The PDK used here is IHP SG13G2 with a modified .lib file: the timing, capacitance and power values were changed, while the .lef, .gds and wire RC files are unchanged. All results below are for the modified .lib, and differ from what the original PDK gives.

**src/rtl/pipeline_control_unit.sv**
```systemverilog
// rtl/pipeline_control_unit.sv - hazard / branch / input-wait control for a fetch + two-stage decode pipeline
//
// Purpose: drives the load enables and bubble (flush) strobes of the PC/fetch
// stage and the two decode registers, resolving input waits, taken branches and
// read-after-write hazards against the stage-two instruction.
//
// Optional feature: define PIPE_CTRL_STATS_EN to build the saturating
// stall/flush statistics counters; otherwise both counters read constant zero.
//
// Ports:
//   CLK, RST                  clock, asynchronous active-high reset
//   rdA, rdB, rdA_use, rdB_use  stage-one source registers and their use flags
//   ex_wren, ex_writeAd       stage-two register write enable / address
//   ex_input                  stage-two instruction consumes external input
//   ex_pc_load, ex_cond_true  stage-two branch / branch condition true
//   in_valid                  external input data available
//   stats_clr                 synchronous clear of the statistics counters
//   fetch_en, dec1_en, dec2_en  stage load enables
//   dec1_flush, dec2_flush    load a bubble into decode register one / two
//   pc_stall, in_ack          PC frozen / one-cycle input consume strobe
//   state                     FSM state (RUN=0, FLUSH=1, WAIT_IN=2)
//   stall_cnt, flush_cnt      statistics counters

module pipeline_control_unit (
    input  logic        CLK,
    input  logic        RST,
    input  logic [2:0]  rdA,
    input  logic [2:0]  rdB,
    input  logic        rdA_use,
    input  logic        rdB_use,
    input  logic        ex_wren,
    input  logic [2:0]  ex_writeAd,
    input  logic        ex_input,
    input  logic        ex_pc_load,
    input  logic        ex_cond_true,
    input  logic        in_valid,
    input  logic        stats_clr,
    output logic        fetch_en,
    output logic        dec1_en,
    output logic        dec2_en,
    output logic        dec1_flush,
    output logic        dec2_flush,
    output logic        pc_stall,
    output logic        in_ack,
    output logic [1:0]  state,
    output logic [15:0] stall_cnt,
    output logic [15:0] flush_cnt
);

    typedef enum logic [1:0] {
        ST_RUN     = 2'd0,
        ST_FLUSH   = 2'd1,
        ST_WAIT_IN = 2'd2
    } state_t;

    state_t state_q, state_d;

    logic in_wait, taken, haz;

    assign in_wait = ex_input & ~in_valid;
    assign taken   = ex_pc_load & ex_cond_true;
    assign haz     = ex_wren & ((rdA_use & (rdA == ex_writeAd)) |
                                (rdB_use & (rdB == ex_writeAd)));

    assign state = state_q;

    always_ff @(posedge CLK or posedge RST) begin
        if (RST) begin
            state_q <= ST_RUN;
        end else begin
            state_q <= state_d;
        end
    end

    always_comb begin
        state_d = ST_RUN;
        case (state_q)
            ST_RUN: begin
                if (in_wait) begin
                    state_d = ST_WAIT_IN;
                end else if (taken) begin
                    state_d = ST_FLUSH;
                end else begin
                    state_d = ST_RUN;
                end
            end
            ST_FLUSH:   state_d = ST_RUN;
            ST_WAIT_IN: state_d = in_valid ? ST_RUN : ST_WAIT_IN;
            default:    state_d = ST_RUN;
        endcase
    end

    // Outputs also decode RST so the reset values appear without waiting for a clock.
    always_comb begin
        fetch_en   = 1'b0;
        dec1_en    = 1'b0;
        dec2_en    = 1'b0;
        dec1_flush = 1'b0;
        dec2_flush = 1'b0;
        pc_stall   = 1'b0;
        in_ack     = 1'b0;
        if (RST) begin
            pc_stall = 1'b1;
        end else begin
            case (state_q)
                ST_RUN: begin
                    if (in_wait) begin
                        pc_stall = 1'b1;
                    end else if (taken) begin
                        fetch_en   = 1'b1;
                        dec1_en    = 1'b1;
                        dec2_en    = 1'b1;
                        dec1_flush = 1'b1;
                        dec2_flush = 1'b1;
                    end else if (haz) begin
                        // Hold fetch and stage one; the producer moves on and a
                        // single bubble is slotted in behind it.
                        pc_stall   = 1'b1;
                        dec2_en    = 1'b1;
                        dec2_flush = 1'b1;
                    end else begin
                        fetch_en = 1'b1;
                        dec1_en  = 1'b1;
                        dec2_en  = 1'b1;
                        in_ack   = ex_input;
                    end
                end
                ST_FLUSH: begin
                    // Second penalty cycle: only the wrong-path fetch is squashed.
                    fetch_en   = 1'b1;
                    dec1_en    = 1'b1;
                    dec2_en    = 1'b1;
                    dec1_flush = 1'b1;
                end
                ST_WAIT_IN: begin
                    if (in_valid) begin
                        fetch_en = 1'b1;
                        dec1_en  = 1'b1;
                        dec2_en  = 1'b1;
                        in_ack   = 1'b1;
                    end else begin
                        pc_stall = 1'b1;
                    end
                end
                default: begin
                    pc_stall = 1'b1;
                end
            endcase
        end
    end

`ifdef PIPE_CTRL_STATS_EN
    logic [15:0] stall_cnt_q, flush_cnt_q;
    logic        flush_inc;

    assign flush_inc = (state_q == ST_RUN) & ~in_wait & taken;

    always_ff @(posedge CLK or posedge RST) begin
        if (RST) begin
            stall_cnt_q <= 16'd0;
            flush_cnt_q <= 16'd0;
        end else if (stats_clr) begin
            stall_cnt_q <= 16'd0;
            flush_cnt_q <= 16'd0;
        end else begin
            if (pc_stall && (stall_cnt_q != 16'hFFFF)) begin
                stall_cnt_q <= stall_cnt_q + 16'd1;
            end
            if (flush_inc && (flush_cnt_q != 16'hFFFF)) begin
                flush_cnt_q <= flush_cnt_q + 16'd1;
            end
        end
    end

    assign stall_cnt = stall_cnt_q;
    assign flush_cnt = flush_cnt_q;
`else
    logic unused_stats_clr;
    assign unused_stats_clr = stats_clr;
    assign stall_cnt = 16'd0;
    assign flush_cnt = 16'd0;
`endif

endmodule

```
**config.mk**
```make
export PLATFORM = ihp-sg13g2
export DESIGN_NAME = pipeline_control_unit
export DESIGN_NICKNAME = d
export VERILOG_FILES = /design/src/rtl/pipeline_control_unit.sv
export SDC_FILE = /design/constraint.sdc
export NUM_CORES = 1
export LEC_CHECK = 0
export CORE_AREA = 24 24 87 90
export CTS_CLUSTER_DIAMETER = 80
export DETAILED_ROUTE_END_ITERATION = 8
export DIE_AREA = 0 0 111 114
export DONT_BUFFER_PORTS = 1
export HOLD_SLACK_MARGIN = 0.06
export LIB_FILES = /design/modified/sg13g2_stdcell_typ_1p20V_25C.lib
export PLACE_DENSITY = 0.32
export SKIP_LAST_GASP = 1
export SLEW_MARGIN = 20
export SYNTH_ARGS = -nofsm -noshare
export SYNTH_HDL_FRONTEND = slang
export SYNTH_SLANG_ARGS = --single-unit
```
**constraint.sdc**
```tcl
create_clock -name CLK -period 0.8 [get_ports CLK]
set_input_delay 0.04 -clock CLK [delete_from_list [all_inputs] [get_ports CLK]]
set_output_delay 0.04 -clock CLK [all_outputs]
set_load 0.02 [all_outputs]
```
**ihp-sg13g2_excerpts/config.mk**
```make
# From ihp-sg13g2/config.mk (excerpt)
# The design's config.mk overrides what is set with ?=.
export DONT_USE_CELLS += \
sg13g2_lgcp_1 \
sg13g2_sighold \
sg13g2_slgcp_1 \
sg13g2_dfrbp_2
export IO_PLACER_V ?= Metal2
export IO_PLACER_H ?= Metal3
export MIN_ROUTING_LAYER    ?= Metal2
export MAX_ROUTING_LAYER    ?= Metal5
```
**ihp-sg13g2_excerpts/tech.lef**
```lef
# From ihp-sg13g2/lef/sg13g2_tech.lef (excerpt)
LAYER Metal2
  TYPE ROUTING ;
  DIRECTION VERTICAL ;
  PITCH 0.48 ;
  WIDTH 0.20 ;
END Metal2
LAYER Metal3
  TYPE ROUTING ;
  DIRECTION HORIZONTAL ;
  PITCH 0.42 ;
  WIDTH 0.20 ;
END Metal3
LAYER Metal4
  TYPE ROUTING ;
  DIRECTION VERTICAL ;
  PITCH 0.48 ;
  WIDTH 0.20 ;
END Metal4
LAYER Metal5
  TYPE ROUTING ;
  DIRECTION HORIZONTAL ;
  PITCH 0.42 ;
  WIDTH 0.20 ;
END Metal5
# From ihp-sg13g2/lef/sg13g2_stdcell.lef (excerpt)
SITE CoreSite
  CLASS CORE ;
  SIZE 0.48 BY 3.78 ;
END CoreSite
```
**ihp-sg13g2_excerpts/setRC.tcl**
```tcl
# From ihp-sg13g2/setRC.tcl (excerpt)
# kohm/um and pF/um, for estimates until the routed wires are extracted.
set_layer_rc -layer Metal2 -resistance 2.53519E-03 -capacitance 1.69121E-04
set_layer_rc -layer Metal3 -resistance 1.54329E-03 -capacitance 1.82832E-04
set_layer_rc -layer Metal4 -resistance 6.31424E-04 -capacitance 1.66454E-04
set_layer_rc -layer Metal5 -resistance 6.84051E-04 -capacitance 8.57431E-05
set_wire_rc -signal -resistance 2.07259E-03 -capacitance 1.73072E-04
set_wire_rc -clock -resistance 2.48603E-03 -capacitance 1.44812E-04
```
**ihp-sg13g2_excerpts/modified/cells.lib**
```liberty
/* modified .lib (not the original values) */
/* An excerpt, not the whole library; the values are the modified ones that the flow read. It holds,
   for a selection of cell families, the type with the most total area after synthesis of the first
   run. It also covers part of the worst setup path after layout of the first run. Some of that
   path's arcs have their delay table, with only the index points near the path's slews and loads.
   The other tables are samples, cut to their first index points. Everything else is left out. */
/* /design/modified/sg13g2_stdcell_typ_1p20V_25C.lib (modified) */
library (sg13g2_stdcell_typ_1p20V_25C) {
  delay_model : table_lookup;
  capacitive_load_unit (1,pf);
  leakage_power_unit : "1pW";
  time_unit : "1ns";
  voltage_unit : "1V";
  nom_voltage : 1.2;
  power_lut_template (POWER_7x7ds1) {
    variable_1 : input_transition_time;
    variable_2 : total_output_net_capacitance;
  }
  lu_table_template (TIMING_DELAY_7x7ds1) {
    variable_1 : input_net_transition;
    variable_2 : total_output_net_capacitance;
  }
  power_lut_template (passive_POWER_7x1ds1) {
    variable_1 : input_transition_time;
  }
  cell (sg13g2_a21o_1) {
    area : 12.7008;
    cell_leakage_power : 164.628;
    pin (X) {
      direction : "output";
      function : "((A1*A2)+B1)";
      timing () {
        related_pin : "A1";
        timing_sense : positive_unate;
        timing_type : combinational;
        cell_rise (TIMING_DELAY_7x7ds1) {
          index_1 ("0.0186, 0.0966");
          index_2 ("0.001, 0.0234");
          values ( \
            "0.0613842, 0.11511", \
            "0.0886487, 0.142469" \
          );
        }
      }
    }
    pin (A1) {
      direction : "input";
      capacitance : 0.002473;
    }
    pin (A2) {
      direction : "input";
      capacitance : 0.00255468;
    }
    pin (B1) {
      direction : "input";
      capacitance : 0.00239478;
    }
  }
  cell (sg13g2_and4_1) {
    area : 14.5152;
    cell_leakage_power : 145.833;
    pin (X) {
      direction : "output";
      function : "(A*B*C*D)";
      timing () {
        related_pin : "A";
        timing_sense : positive_unate;
        timing_type : combinational;
        cell_rise (TIMING_DELAY_7x7ds1) {
          index_1 ("0.0186, 0.0966, 0.174");
          index_2 ("0.001, 0.0234, 0.039");
          values ( \
            "0.0716833, 0.123889, 0.152597", \
            "0.0906318, 0.14327, 0.171927", \
            "0.106108, 0.159324, 0.188172" \
          );
        }
      }
    }
    pin (A) {
      direction : "input";
      capacitance : 0.00213279;
    }
    pin (B) {
      direction : "input";
      capacitance : 0.00224621;
    }
    pin (C) {
      direction : "input";
      capacitance : 0.00224207;
    }
    pin (D) {
      direction : "input";
      capacitance : 0.00224924;
    }
  }
  cell (sg13g2_buf_1) {
    area : 7.2576;
    cell_leakage_power : 200.777;
    pin (X) {
      direction : "output";
      function : "A";
      internal_power () {
        related_pin : "A";
        rise_power (POWER_7x7ds1) {
          index_1 ("0.0186, 0.0966, 0.174");
          index_2 ("0.001, 0.0234, 0.039");
          values ( \
            "0.00354294, 0.00379714, 0.00379061", \
            "0.00337469, 0.00358305, 0.00363066", \
            "0.00339824, 0.00355109, 0.00355644" \
          );
        }
      }
    }
    pin (A) {
      direction : "input";
      capacitance : 0.00190125;
    }
  }
  cell (sg13g2_buf_2) {
    area : 9.072;
    pin (X) {
      direction : "output";
      function : "A";
      timing () {
        related_pin : "A";
        timing_sense : positive_unate;
        timing_type : combinational;
        cell_rise (TIMING_DELAY_7x7ds1) {
          index_1 ("0.0186, 0.0966");
          index_2 ("0.001, 0.0468, 0.078");
          values ( \
            "0.0605538, 0.136298, 0.183564", \
            "0.100989, 0.177901, 0.225115" \
          );
        }
      }
    }
    pin (A) {
      direction : "input";
      capacitance : 0.00220018;
    }
  }
  cell (sg13g2_dfrbpq_1) {
    area : 48.9888;
    cell_leakage_power : 530.937;
    pin (Q) {
      direction : "output";
      function : "IQ";
    }
    pin (CLK) {
      direction : "input";
      capacitance : 0.00329592;
      internal_power () {
        rise_power (passive_POWER_7x1ds1) {
          index_1 ("0.0186, 0.0966");
          values ( \
            "0.0100526, 0.00970106" \
          );
        }
      }
    }
    pin (D) {
      direction : "input";
      capacitance : 0.00168935;
    }
    pin (RESET_B) {
      direction : "input";
      capacitance : 0.00605313;
    }
    ff (IQ,IQN) {
      clear : "RESET_B'";
      clocked_on : "CLK";
      next_state : "D";
    }
  }
  cell (sg13g2_dfrbpq_2) {
    area : 50.8032;
    pin (Q) {
      direction : "output";
      function : "IQ";
      timing () {
        related_pin : "CLK";
        timing_sense : non_unate;
        timing_type : rising_edge;
        cell_fall (TIMING_DELAY_7x7ds1) {
          index_1 ("0.0186, 0.0966, 0.174");
          index_2 ("0.001, 0.0468, 0.078");
          values ( \
            "0.15512, 0.213127, 0.245732", \
            "0.190067, 0.248007, 0.280647", \
            "0.21361, 0.271545, 0.304189" \
          );
        }
      }
    }
    pin (CLK) {
      direction : "input";
      capacitance : 0.00330708;
    }
    pin (D) {
      direction : "input";
      capacitance : 0.0016937;
    }
    pin (RESET_B) {
      direction : "input";
      capacitance : 0.00610556;
    }
    ff (IQ,IQN) {
      clear : "RESET_B'";
      clocked_on : "CLK";
      next_state : "D";
    }
  }
  cell (sg13g2_inv_1) {
    area : 5.4432;
    cell_leakage_power : 85.6844;
    pin (Y) {
      direction : "output";
      function : "!(A)";
      timing () {
        related_pin : "A";
        timing_sense : negative_unate;
        timing_type : combinational;
        cell_rise (TIMING_DELAY_7x7ds1) {
          index_1 ("0.0186, 0.0966");
          index_2 ("0.001, 0.0234, 0.039");
          values ( \
            "0.0164518, 0.0679175, 0.10251", \
            "0.0318667, 0.101903, 0.137874" \
          );
        }
      }
    }
    pin (A) {
      direction : "input";
      capacitance : 0.00321154;
    }
  }
  cell (sg13g2_nand2b_1) {
    area : 9.072;
    cell_leakage_power : 124.759;
    pin (Y) {
      direction : "output";
      function : "!(!A_N*B)";
      timing () {
        related_pin : "A_N";
        timing_sense : positive_unate;
        timing_type : combinational;
        cell_fall (TIMING_DELAY_7x7ds1) {
          index_1 ("0.0186, 0.0966, 0.174");
          index_2 ("0.001, 0.0234");
          values ( \
            "0.0375902, 0.0952116", \
            "0.0569149, 0.114892", \
            "0.068904, 0.12706" \
          );
        }
      }
    }
    pin (A_N) {
      direction : "input";
      capacitance : 0.00242155;
    }
    pin (B) {
      direction : "input";
      capacitance : 0.0032674;
    }
  }
  cell (sg13g2_nor2_1) {
    area : 7.2576;
    cell_leakage_power : 96.1913;
    pin (Y) {
      direction : "output";
      function : "!(A+B)";
    }
    pin (A) {
      direction : "input";
      capacitance : 0.0031319;
    }
    pin (B) {
      direction : "input";
      capacitance : 0.00300663;
    }
  }
  cell (sg13g2_nor2_2) {
    area : 10.8864;
    pin (Y) {
      direction : "output";
      function : "!(A+B)";
      timing () {
        related_pin : "B";
        timing_sense : negative_unate;
        timing_type : combinational;
        cell_rise (TIMING_DELAY_7x7ds1) {
          index_1 ("0.0186, 0.0966");
          index_2 ("0.001, 0.0234");
          values ( \
            "0.0239169, 0.0764742", \
            "0.0397204, 0.102596" \
          );
        }
      }
    }
    pin (A) {
      direction : "input";
      capacitance : 0.00597742;
    }
    pin (B) {
      direction : "input";
      capacitance : 0.00577245;
    }
  }
  cell (sg13g2_o21ai_1) {
    area : 9.072;
    cell_leakage_power : 201.358;
    pin (Y) {
      direction : "output";
      function : "!((A1+A2)*B1)";
      timing () {
        related_pin : "A2";
        timing_sense : negative_unate;
        timing_type : combinational;
        cell_rise (TIMING_DELAY_7x7ds1) {
          index_1 ("0.0186, 0.0966");
          index_2 ("0.001, 0.0234");
          values ( \
            "0.0561444, 0.207709", \
            "0.0843815, 0.241912" \
          );
        }
      }
    }
    pin (A1) {
      direction : "input";
      capacitance : 0.0028321;
    }
    pin (A2) {
      direction : "input";
      capacitance : 0.0028061;
    }
    pin (B1) {
      direction : "input";
      capacitance : 0.00269609;
    }
  }
  cell (sg13g2_tielo) {
    area : 7.2576;
    cell_leakage_power : 92.5568;
    pin (L_LO) {
      direction : "output";
      function : "0";
    }
  }
  cell (sg13g2_xnor2_1) {
    area : 14.5152;
    cell_leakage_power : 192.819;
    pin (Y) {
      direction : "output";
      function : "!(A^B)";
      timing () {
        related_pin : "A";
        timing_sense : non_unate;
        timing_type : combinational;
        cell_rise (TIMING_DELAY_7x7ds1) {
          index_1 ("0.0186, 0.0966, 0.174");
          index_2 ("0.001, 0.0234, 0.039");
          values ( \
            "0.0543961, 0.186415, 0.276347", \
            "0.0819378, 0.218583, 0.308879", \
            "0.0990472, 0.246367, 0.337443" \
          );
        }
      }
      internal_power () {
        related_pin : "B";
        rise_power (POWER_7x7ds1) {
          index_1 ("0.0186, 0.0966, 0.174");
          index_2 ("0.001, 0.0234, 0.039");
          values ( \
            "0.00739783, 0.00736709, 0.00719925", \
            "0.00708425, 0.00723086, 0.00719523", \
            "0.00708944, 0.00724383, 0.00719269" \
          );
        }
      }
    }
    pin (A) {
      direction : "input";
      capacitance : 0.00500339;
    }
    pin (B) {
      direction : "input";
      capacitance : 0.0045286;
    }
  }
}
```
(results with the modified .lib)
# == After elaboration in Yosys (flattened, before gate mapping) ==
# Index checks and enable logic that the tools add are counted.
# totals
register_bits,2
inputBits,19
output_inout_bits,41
wordCells,45
# classes
eq_ne,4
n_mux,32
bitwise_logic,7
n_reduce_logical,1
# op_table
operator,count
1-bit two-way mux,24
1-bit case mux with 3 select lines,3
3-bit == test,2
1-bit AND,5
2-bit two-way mux,2
1-bit case mux with 2 select lines,2
2-bit case mux with 2 select lines,1
2-bit by 1-bit == test with 1-bit output (second input constant),1
2-bit == test (second input constant),1
2-bit zero test,1
1-bit NOT,1
1-bit OR,1

# == Longest topological paths before layout ==
# Gate-level depths: netlist of the first run.
# depth
depth_word,9
mapped_depth,5
depth_no_buf,4

# == Worst setup path after synthesis of the first run ==
# No wires, ideal clock.
# synth_timing
kind,reg2out
from,register state_q[0] (netlist: state[0])
to,output fetch_en
t_arrival_ps,709
t_required_ps,760
path_slack_ps,51
stages_incl_launch_ff,6
n_path_buf,1
cell_sequence,dfrbpq_1 -> nor2b_1 -> o21ai_1 -> nand2_1 -> a21oi_1 -> buf_1
# synth_via
elab_chain_len,3
word_cells_on_any_way,5
cone_classes,eq/ne (2); mux (2); reduce/logical (1)
# synth_lines
item,line_no,source
from (decl),56,"state_t state_q, state_d;"
from (signal assigned),71,state_q <= state_d;
2-bit == test (tied with other cells),n/a,
1-bit case mux with 3 select lines (*),n/a,
1-bit two-way mux (*),n/a,
to (decl),38,"output logic fetch_en,"
# Every way passes the cells marked *; elsewhere a longest branch is shown, timed or not.

# == Final worst setup path of the first run ==
# layout_timing
from,register state_q[0] (netlist: state[0])
to,output in_ack
# layout_via
elab_chain_len,3
word_cells_on_any_way,4
cone_classes,eq/ne (1); mux (2); reduce/logical (1)
# layout_lines
item,line_no,source
2-bit == test / 2-bit zero test (equally long branches),105,case (state_q)
1-bit case mux with 2 select lines (*),105,
1-bit two-way mux (*),102,if (RST) begin
to (decl),44,"output logic in_ack,"
# Marks and branches as above.

# == The excerpt's cells in the synthesized netlist of the first run ==
# synth_cell_usage
cell_type,count,total_area_um2
buf_1,33,239.5
dfrbpq_1,2,98.0
xnor2_1,6,87.1
o21ai_1,5,45.4
nor2_1,4,29.0
nand2b_1,3,27.2
a21o_1,2,25.4
inv_1,4,21.8
and4_1,1,14.5
tielo,1,7.3
types not in the excerpt (10),13,128.8
total,74,723.9

# == Worst setup path after layout of the first run, arc by arc ==
# Extracted parasitics: loads include the wires, and delays are computed at the effective capacitance, not at the whole load.
# layout_path_start
kind,reg2out
launch_clk_at_ns,0.1383
# layout_path_arcs
cell_type,pins,edges,input_wire_delay_ns,in_slew_ns,fanout,load_pF,cell_delay_ns,t_out_ns
dfrbpq_2,CLK to Q,rise to fall,0.0000,0.0260,7,0.0278,0.1922,0.3305
nand2b_1,A_N to Y,fall to fall,0.0004,0.0513,2,0.0101,0.0691,0.3999
nor2_2,B to Y,fall to rise,0.0001,0.0423,2,0.0082,0.0466,0.4467
nand3_1,C to Y,rise to fall,0.0001,0.0413,1,0.0036,0.0484,0.4952
o21ai_1,A2 to Y,fall to rise,0.0000,0.0351,1,0.0031,0.0764,0.5716
buf_2,A to X,rise to rise,0.0000,0.0663,1,0.0242,0.1237,0.6954
# layout_path_end
t_arrival_ns,0.6958
t_required_ns,0.7600
path_slack_ns,0.0642

(results with the modified .lib)
==> run metrics, run 1 <==
Max FO, Critical Path=7; Non-Filler Instances=82; Tot Pwr=~0.39 mW; Slew Limit Fails=0; dpl hpwl=2282 um; CP top delay family=flip-flops; r2r worst-path depth=3; max reg flops=2; Setup Crit Path Kind=flop to primary output; Initial Util=19.04%; Area growth syn-to-layout=16.79%; TAP cells=0; Post-Place Cells=76; final number of hold-violating endpoints=0; crit path DAT=0.70 ns; first-pass GRT wire length=approximately 3400 um; Die Wd=111 um; Core Region=around 3800 um2; clk sinks=2; synth cell count leaders=buf_1 (33), xnor2_1 (6), o21ai_1 (5); Routed Antenna Nets=0; Worst slew margin=94.36%; crit path cell chain=nand2b_1 -> nor2_2 -> nand3_1 -> o21ai_1 -> buf_2; required time of the critical path=roughly 0.76 ns; delay of the slowest cell on the worst path=0.19 ns; TNS Setup=0 ns; Yosys warning total=1; clock slew at reported path FFs=0.03 ns; GPL Wtd Cong=0.6050; CTS tree=built; Final #Nets=103; dominant synthesized flop cell=dfrbpq_1; total grt overflow=0; Critical R2R Launch=state[1]; clk_skew=between 0.00008 and 0.00009 ns; Synth Instances=74; clk buf depth=2; count leader, synth=buf_1; final setup vio count=0; row cnt=16; Metal4 routed WL=0 um; final worst setup slack=0.06419 ns; LEAKAGE=290.9 nW; DRC=0; internal power=0.2176 mW; Avg Inst Size Synth=~10 um2; antenna violations before repair=0; Tcrit/Tclk final=91.98%; Max Cap Viol=0; routed wl Metal3=1337 um; largest net degree at the start of global routing=8; switching pwr=0.1685 mW; vias post-DR=343; Setup WS pre-CTS=about 0.15 ns; clock power share=a little over a fifth; H-tree depth=1; Sw Ratio=a little over two fifths; CP Buf/Inv Count=1; Worst VDD drop=0.5750 mV; gr usage total=2.703%; Netlist Area Pre-Place=around 720 um2; Hold WS=approximately 0.084 ns; crit path capture=in_ack; vias in the first global route=400; TritonRoute pass-1 iters=2; CP max stage cell=dfrbpq_2; via density per instance=4.183; number of buffers added on ports=0; Metal2 Routed Length=1179 um; Worst Tran Pin Value=0.1413 ns; Critical Path Stages=5; antenna diode count=0; post-layout min period=0.7358 ns; Final Cell Area=about 850 um2; worst-skew pair later-pin latency=0.14 ns; max-fanout violation count=0; DRT iter0 DRCs=22; WL/cell=a little over 30 um; share of layout cells above drive strength 1=12.20%; die area=12650 um2; worst hold path class=input port to async pin; io pins=60; #FFs+latches synth=2; sequential area share after synthesis=roughly 14%; final core utilization=between 20% and 30%; Synth top area share=between 30% and 40%; Routed Wire Length=2516 um; R2R setup slack=roughly 0.31 ns; Post-Place Cell Area=~740 um2; CTS Buf Count=3; die height=114 um; unrepaired setup endpoints after global routing=no; number of distinct library cells after synthesis=20; FMAX=1.359 GHz; top post-synthesis cells by area=buf_1 (33%), dfrbpq_1 (14%), xnor2_1 (12%); status=completed; critical path endpoint category=primary output; Worst setup startpoint=state[0]; Comb pwr share=43.0%; reg-to-reg critical path endpoint=state[0]; CP Launch Type=flop; CTS Root Cell=buf_2; PwrDens=around 460 nW/um2; Synth area leader=buf_1; part of the power in registers=35.9%
-- routing by layer --
layer / up-vias / share of wire (%) / GRT usage, %
Metal1: 190 / - / -
Metal2: 153 / 47 / 5.901
Metal3: 0 / 53 / 5.001
Metal4: 0 / 0 / 0
Metal5: - / 0 / 0
-- worst min path at each step --
stage / start / endpoint / slack [ns] / cells past startpoint
floorplan: in_valid / state[1] / 0.09 / 1
detailed placement: in_valid / state[1] / 0.09 / 1
CTS: RST / state[0] / 0.08 / 1
finish: RST / state[0] / 0.08 / 1
global placement: in_valid / state[1] / 0.1 / 1
global route: RST / state[0] / 0.08 / 1
-- cells in the final DEF, fill, tap and decap left out, drive strengths merged --
cell         instances
dlygate4sd3          3
o21ai                5
a21oi                2
nand2                3
nand2b               3
tielo               32
and4                 1
a21o                 2
nand3                1
dfrbpq               2
and3                 1
nand4                2
nor2b                1
xnor2                6
inv                  4
and2                 1
buf                  7
nor3                 1
nor2                 4
nand3b               1
-- final cells by class --
| type | instances | area, um2 |
|---|---|---|
| sequential | 2 | 101.6 |
| clock buffer | 3 | 27.22 |
| timing repair buffer | 7 | 96.16 |
| fill | 292 | 2957 |
| inverter | 4 | 21.77 |
| tie | 32 | 232.2 |
| multi-input combinational | 34 | 366.5 |
-- power by group through the flow --
| stage | Combinational, mW | Sequential (mW) | Clock [mW] |
|---|---|---|---|
| after floorplan | 0.146 | 0.140 | 0 |
| final | 0.166 | 0.139 | 0.0816 |
| after detailed placement | 0.147 | 0.137 | 0 |
| after global routing | 0.188 | 0.139 | 0.0906 |
| after global placement | 0.146 | 0.138 | 0 |
| after CTS | 0.154 | 0.136 | 0.0845 |
-- logic make-up after synthesis --
kind of cell	count (synthesis)	share of synthesized area [%]
buffers and inverters	37	36.09
DFF	2	13.53
other	1	1.003
and+or+nand+nor	19	24.31
AOI/OAI and AO/OA	9	13.03
xor gates and xnor gates	6	12.03
-- timing repair --
| action | CTS | global route |
|---|---|---|
| setup endpoints to repair | 1 | 4 |
| pin swaps | 0 | 0 |
| hold buffers | 3 | 0 |
| setup buffers | 0 | 0 |
| hold endpoints to repair | 2 | 0 |
| gates resized for setup | 1 | 6 |
(Power assumes the default switching activity.)
==> run 2: changes to the inputs <==
--- a/config.mk
+++ b/config.mk
@@ -12,9 +12,9 @@
 export DONT_BUFFER_PORTS = 1
 export HOLD_SLACK_MARGIN = 0.06
 export LIB_FILES = /design/modified/sg13g2_stdcell_typ_1p20V_25C.lib
-export PLACE_DENSITY = 0.32
+export PLACE_DENSITY = 0.39
 export SKIP_LAST_GASP = 1
-export SLEW_MARGIN = 20
+export SLEW_MARGIN = 30
 export SYNTH_ARGS = -nofsm -noshare
 export SYNTH_HDL_FRONTEND = slang
 export SYNTH_SLANG_ARGS = --single-unit
(results with the modified .lib)
==> run metrics, run 2 (synthesis gave the netlist of run 1 again) <==
clk sinks=2; LEAKAGE=289.2 nW; most common cell after layout, fill and taps aside=tielo; Final Cell Area=around 900 um2; vias post-DR=351; worst-skew pair later-pin latency=between 0.1 and 0.15 ns; CP max stage cell=dfrbpq_2; worst hold path class=input port to flop; Max FO, Critical Path=7; first-pass GRT wire length=around 3500 um; Setup WS pre-CTS=0.1413 ns; CTS Buf Count=3; largest net degree at the start of global routing=8; Routed Wire Length=2652 um; required time of the critical path=0.76 ns; Worst VDD drop=0.4280 mV; CTS Root Cell=buf_2; max reg flops=2; max-fanout violation count=0; number of buffers added on ports=0; row cnt=16; io pins=60; die area=12650 um2; via density per instance=4.081; Final #Nets=107; clock slew at reported path FFs=0.02 ns; FILL cells=289; Worst slew margin=94.58%; worst hold path startpoint=in_valid; CP top delay family=flip-flops; clk buf depth=2; post-layout min period=about 0.76 ns; TAP cells=0; die height=114 um; Tcrit/Tclk final=95.20%; GPL Wtd Cong=approximately 0.6; commonest non-fill, non-tap cells in the layout=tielo (32), xnor2_1 (6), buf_1 (6), o21ai_1 (5); FMAX=1.313 GHz; final number of hold-violating endpoints=0; Area growth syn-to-layout=20.80%; Multi-input gate area=366.5 um2; Post-Place Cell Area=740.3 um2; H-tree depth=1; Slew Limit Fails=0; critical path endpoint category=primary output; PwrDens=approximately 440 nW/um2; CP Launch Type=flop; DRC=0; final worst setup slack=0.03842 ns; antenna violations before repair=0; TritonRoute pass-1 iters=2; Core Region=3803 um2; sequential cell area=101.6 um2; vias in the first global route=approximately 410; unrepaired setup endpoints after global routing=no; final setup vio count=0; Critical R2R Launch=state[1]; status=completed; gr usage total=2.794%; clk_skew=between 0.0008 and 0.0009 ns; crit path cell chain=nand2b_1 -> nor2_2 -> nand3_1 -> o21ai_1 -> buf_2; TNS Setup=0 ns; Worst setup startpoint=state[0]; delay of the slowest cell on the worst path=0.19 ns; crit path DAT=0.72 ns; Initial Util=19.04%; antenna diode count=0; DRT iter0 DRCs=12; Max Cap Viol=0; WL/cell=30.84 um; total grt overflow=0; CP Buf/Inv Count=1; Routed Antenna Nets=0; share of layout cells above drive strength 1=11.63%; Worst Tran Pin Value=0.1358 ns; CTS tree=built; dpl hpwl=2374 um; Die Wd=111 um; Setup Crit Path Kind=flop to primary output
## run 2: cell type report
type	instances	area share [%]
multi-input cells	34	41.91
tie cells	32	26.56
repair buffers	11	14.32
inverters	4	2.490
clock buffers	3	3.112
flip-flops and latches	2	11.62
## run 2: worst paths after layout
kind	end	slack [ns]	cells past startpoint
min	state[0]	0.08	2
min reg2reg	state[1]	0.31	2
min in group asynchronous	state[0]	0.09	1
max reg2reg	state[0]	0.31	3
max	in_ack	0.04	5
max in group asynchronous	state[1]	0.69	1
## run 2: routing by layer
layer   track usage (%)  wire, um
Metal2            6.248      1303
Metal3            5.058      1349
Metal4                0         0
Metal5                0         0
## run 2: report_power, final
group | internal, mW | total (mW) | switching [mW]
combinational | 0.0424 | 0.171 | 0.128
clock | 0.0450 | 0.0770 | 0.0318
sequential | 0.132 | 0.139 | 0.00716
## run 2: worst register-to-register path, stage delays in order (launching register included)
cell      delay [ns]
dfrbpq_2        0.20
nor2_1          0.05
o21ai_1         0.08
nor2_1          0.05
## run 2: what timing repair did
action / 4_1_cts / 5_1_grt
resized for setup: 1 / 6
pin swaps: 0 / 1
setup buffers: 0 / 4
endpoints found under the setup margin: 1 / 3
hold endpoints to repair: 2 / 0
hold buffers: 3 / 0
## run 2: metrics by stage
stage	util (%)	total power [mW]	std cells	hold WS, ns
floorplan	-	0.2855	105	0.09071
global placement	19.47	0.2830	76	0.09439
detailed placement	19.47	0.2853	76	0.09444
CTS	21.52	0.3725	82	0.07230
global route	23.00	0.4238	86	0.08010
finish	23.00	0.3869	86	0.08100
==> run 3: changes to the inputs <==
--- a/config.mk
+++ b/config.mk
@@ -10,6 +10,7 @@
 export DETAILED_ROUTE_END_ITERATION = 8
 export DIE_AREA = 0 0 111 114
 export DONT_BUFFER_PORTS = 1
+export GPL_TIMING_DRIVEN = 0
 export HOLD_SLACK_MARGIN = 0.06
 export LIB_FILES = /design/modified/sg13g2_stdcell_typ_1p20V_25C.lib
 export PLACE_DENSITY = 0.39
(results with the modified .lib)
==> run metrics, run 3 (synthesis gave the netlist of run 1 again) <==
antenna violations before repair=0; Setup WS pre-CTS=-0.07833 ns; final number of hold-violating endpoints=0; number of buffers added on ports=0; PwrDens=between 300 and 400 nW/um2; first-pass GRT wire length=3708 um; commonest non-fill, non-tap cells in the layout=buf_1 (34), tielo (32), xnor2_1 (6), o21ai_1 (5), nor2_1 (4); required time of the critical path=0.76 ns; FILL cells=287; most common cell after layout, fill and taps aside=buf_1; via density per instance=between 3 and 4; Hold WS=between 0.07 and 0.08 ns; final setup vio count=3; Post-Place Cells=105; total grt overflow=0; final worst setup slack=-0.01753 ns; Tcrit/Tclk final=102.2%; Sw Ratio=43.42%; CP Launch Type=flop; largest net degree at the start of global routing=8; max-fanout violation count=0; TritonRoute pass-1 iters=2; Core Region=3803 um2; worst hold path class=input port to async pin; CTS Root Cell=buf_2; status=finished with violations; Post-Place Cell Area=948.9 um2; LEAKAGE=roughly 270 nW; Routed Antenna Nets=0; Routed Wire Length=2757 um; TAP cells=0; switching pwr=between 0.15 and 0.2 mW; CP max stage cell=o21ai_1; FMAX=1.223 GHz; Setup Crit Path Kind=flop to primary output; Non-Filler Instances=113; H-tree depth=1; clk sinks=2; io pins=60; final core utilization=around 28%; dpl hpwl=2511 um; part of the power in registers=34.7%; vias post-DR=401; Comb pwr share=45.2%; crit path cell chain=nand2b_1 -> nor2_1 -> nand3_1 -> o21ai_1; row cnt=16; Tot Pwr=0.4129 mW; antenna diode count=0; failing checks=setup timing; die height=114 um; Worst Tran Pin Value=around 0.27 ns; Worst slew margin=roughly nine tenths; GPL Wtd Cong=0.6105; Final Cell Area=1071 um2; Max FO, Critical Path=7; DRC=0; CP top delay family=compound AO/OA/AOI/OAI gates; clk_skew=0.0004035 ns; internal power=0.2334 mW; clock slew at reported path FFs=0.03 ns; Slew Limit Fails=0; CTS tree=built; clock power share=20.1%; post-layout min period=0.8175 ns; Die Wd=approximately 110 um; Area growth syn-to-layout=47.87%; share of layout cells above drive strength 1=9.735%; WL/cell=24.40 um; CTS Buf Count=3; Initial Util=19.04%; Final #Nets=134; Worst VDD drop=0.6615 mV; clk buf depth=2; vias in the first global route=465; die area=12650 um2; CP Buf/Inv Count=0; DRT iter0 DRCs=16; Max Cap Viol=0; max reg flops=2; delay of the slowest cell on the worst path=0.23 ns; TNS Setup=-0.03116 ns; unrepaired setup endpoints after global routing=yes; gr usage total=between 2 and 3%; critical path endpoint category=primary output; worst-skew pair later-pin latency=0.14 ns; crit path DAT=0.78 ns
## run 3: cell types whose count changed in the layout (fill, tap and decap cells not counted), sizes merged
cell	before	now
buf	11	38
## run 3: path summary, 6_finish.rpt
check                      slack [ns]  depth (start not counted)     start  endpoint
setup reg to reg                 0.20                          4  state[1]  state[0]
min in group CLK                 0.16                          3  in_valid  state[0]
hold reg to reg                  0.30                          1  state[0]  state[1]
setup / recovery                -0.02                          4  state[0]    in_ack
hold / removal                   0.08                          1       RST  state[1]
max in group asynchronous        0.70                          1       RST  state[0]
## run 3: power groups by stage
stage	Sequential (mW)	Combinational, mW	Clock (mW)
finish	0.143	0.187	0.0829
global route	0.145	0.211	0.0951
CTS	0.144	0.175	0.0852
detailed placement	0.143	0.160	0
global placement	0.143	0.159	0
floorplan	0.140	0.146	0
## run 3: cell type report
class	count	area [um2]	share of cell area [%]
Multi-Input combinational cell	34	366.5	34.24
Buffer	33	255.8	23.90
Tie cell	32	232.2	21.69
Sequential cell	2	101.6	9.491
Timing Repair Buffer	5	63.50	5.932
Clock buffer	3	27.22	2.542
Inverter	4	23.59	2.203
## run 3: routing by layer
metal	up-vias	global-route usage, %	wire [um]
Metal5	-	0	0
Metal4	0	0	0
Metal2	149	6.286	1357
Metal1	252	-	-
Metal3	0	5.485	1399
## run 3: repair_timing
item	4_1_cts	5_1_grt
resized for setup	6	2
setup endpoints to repair	4	5
hold buffers	3	0
setup buffers	1	1
hold endpoints to repair	2	0
pin swaps	0	0
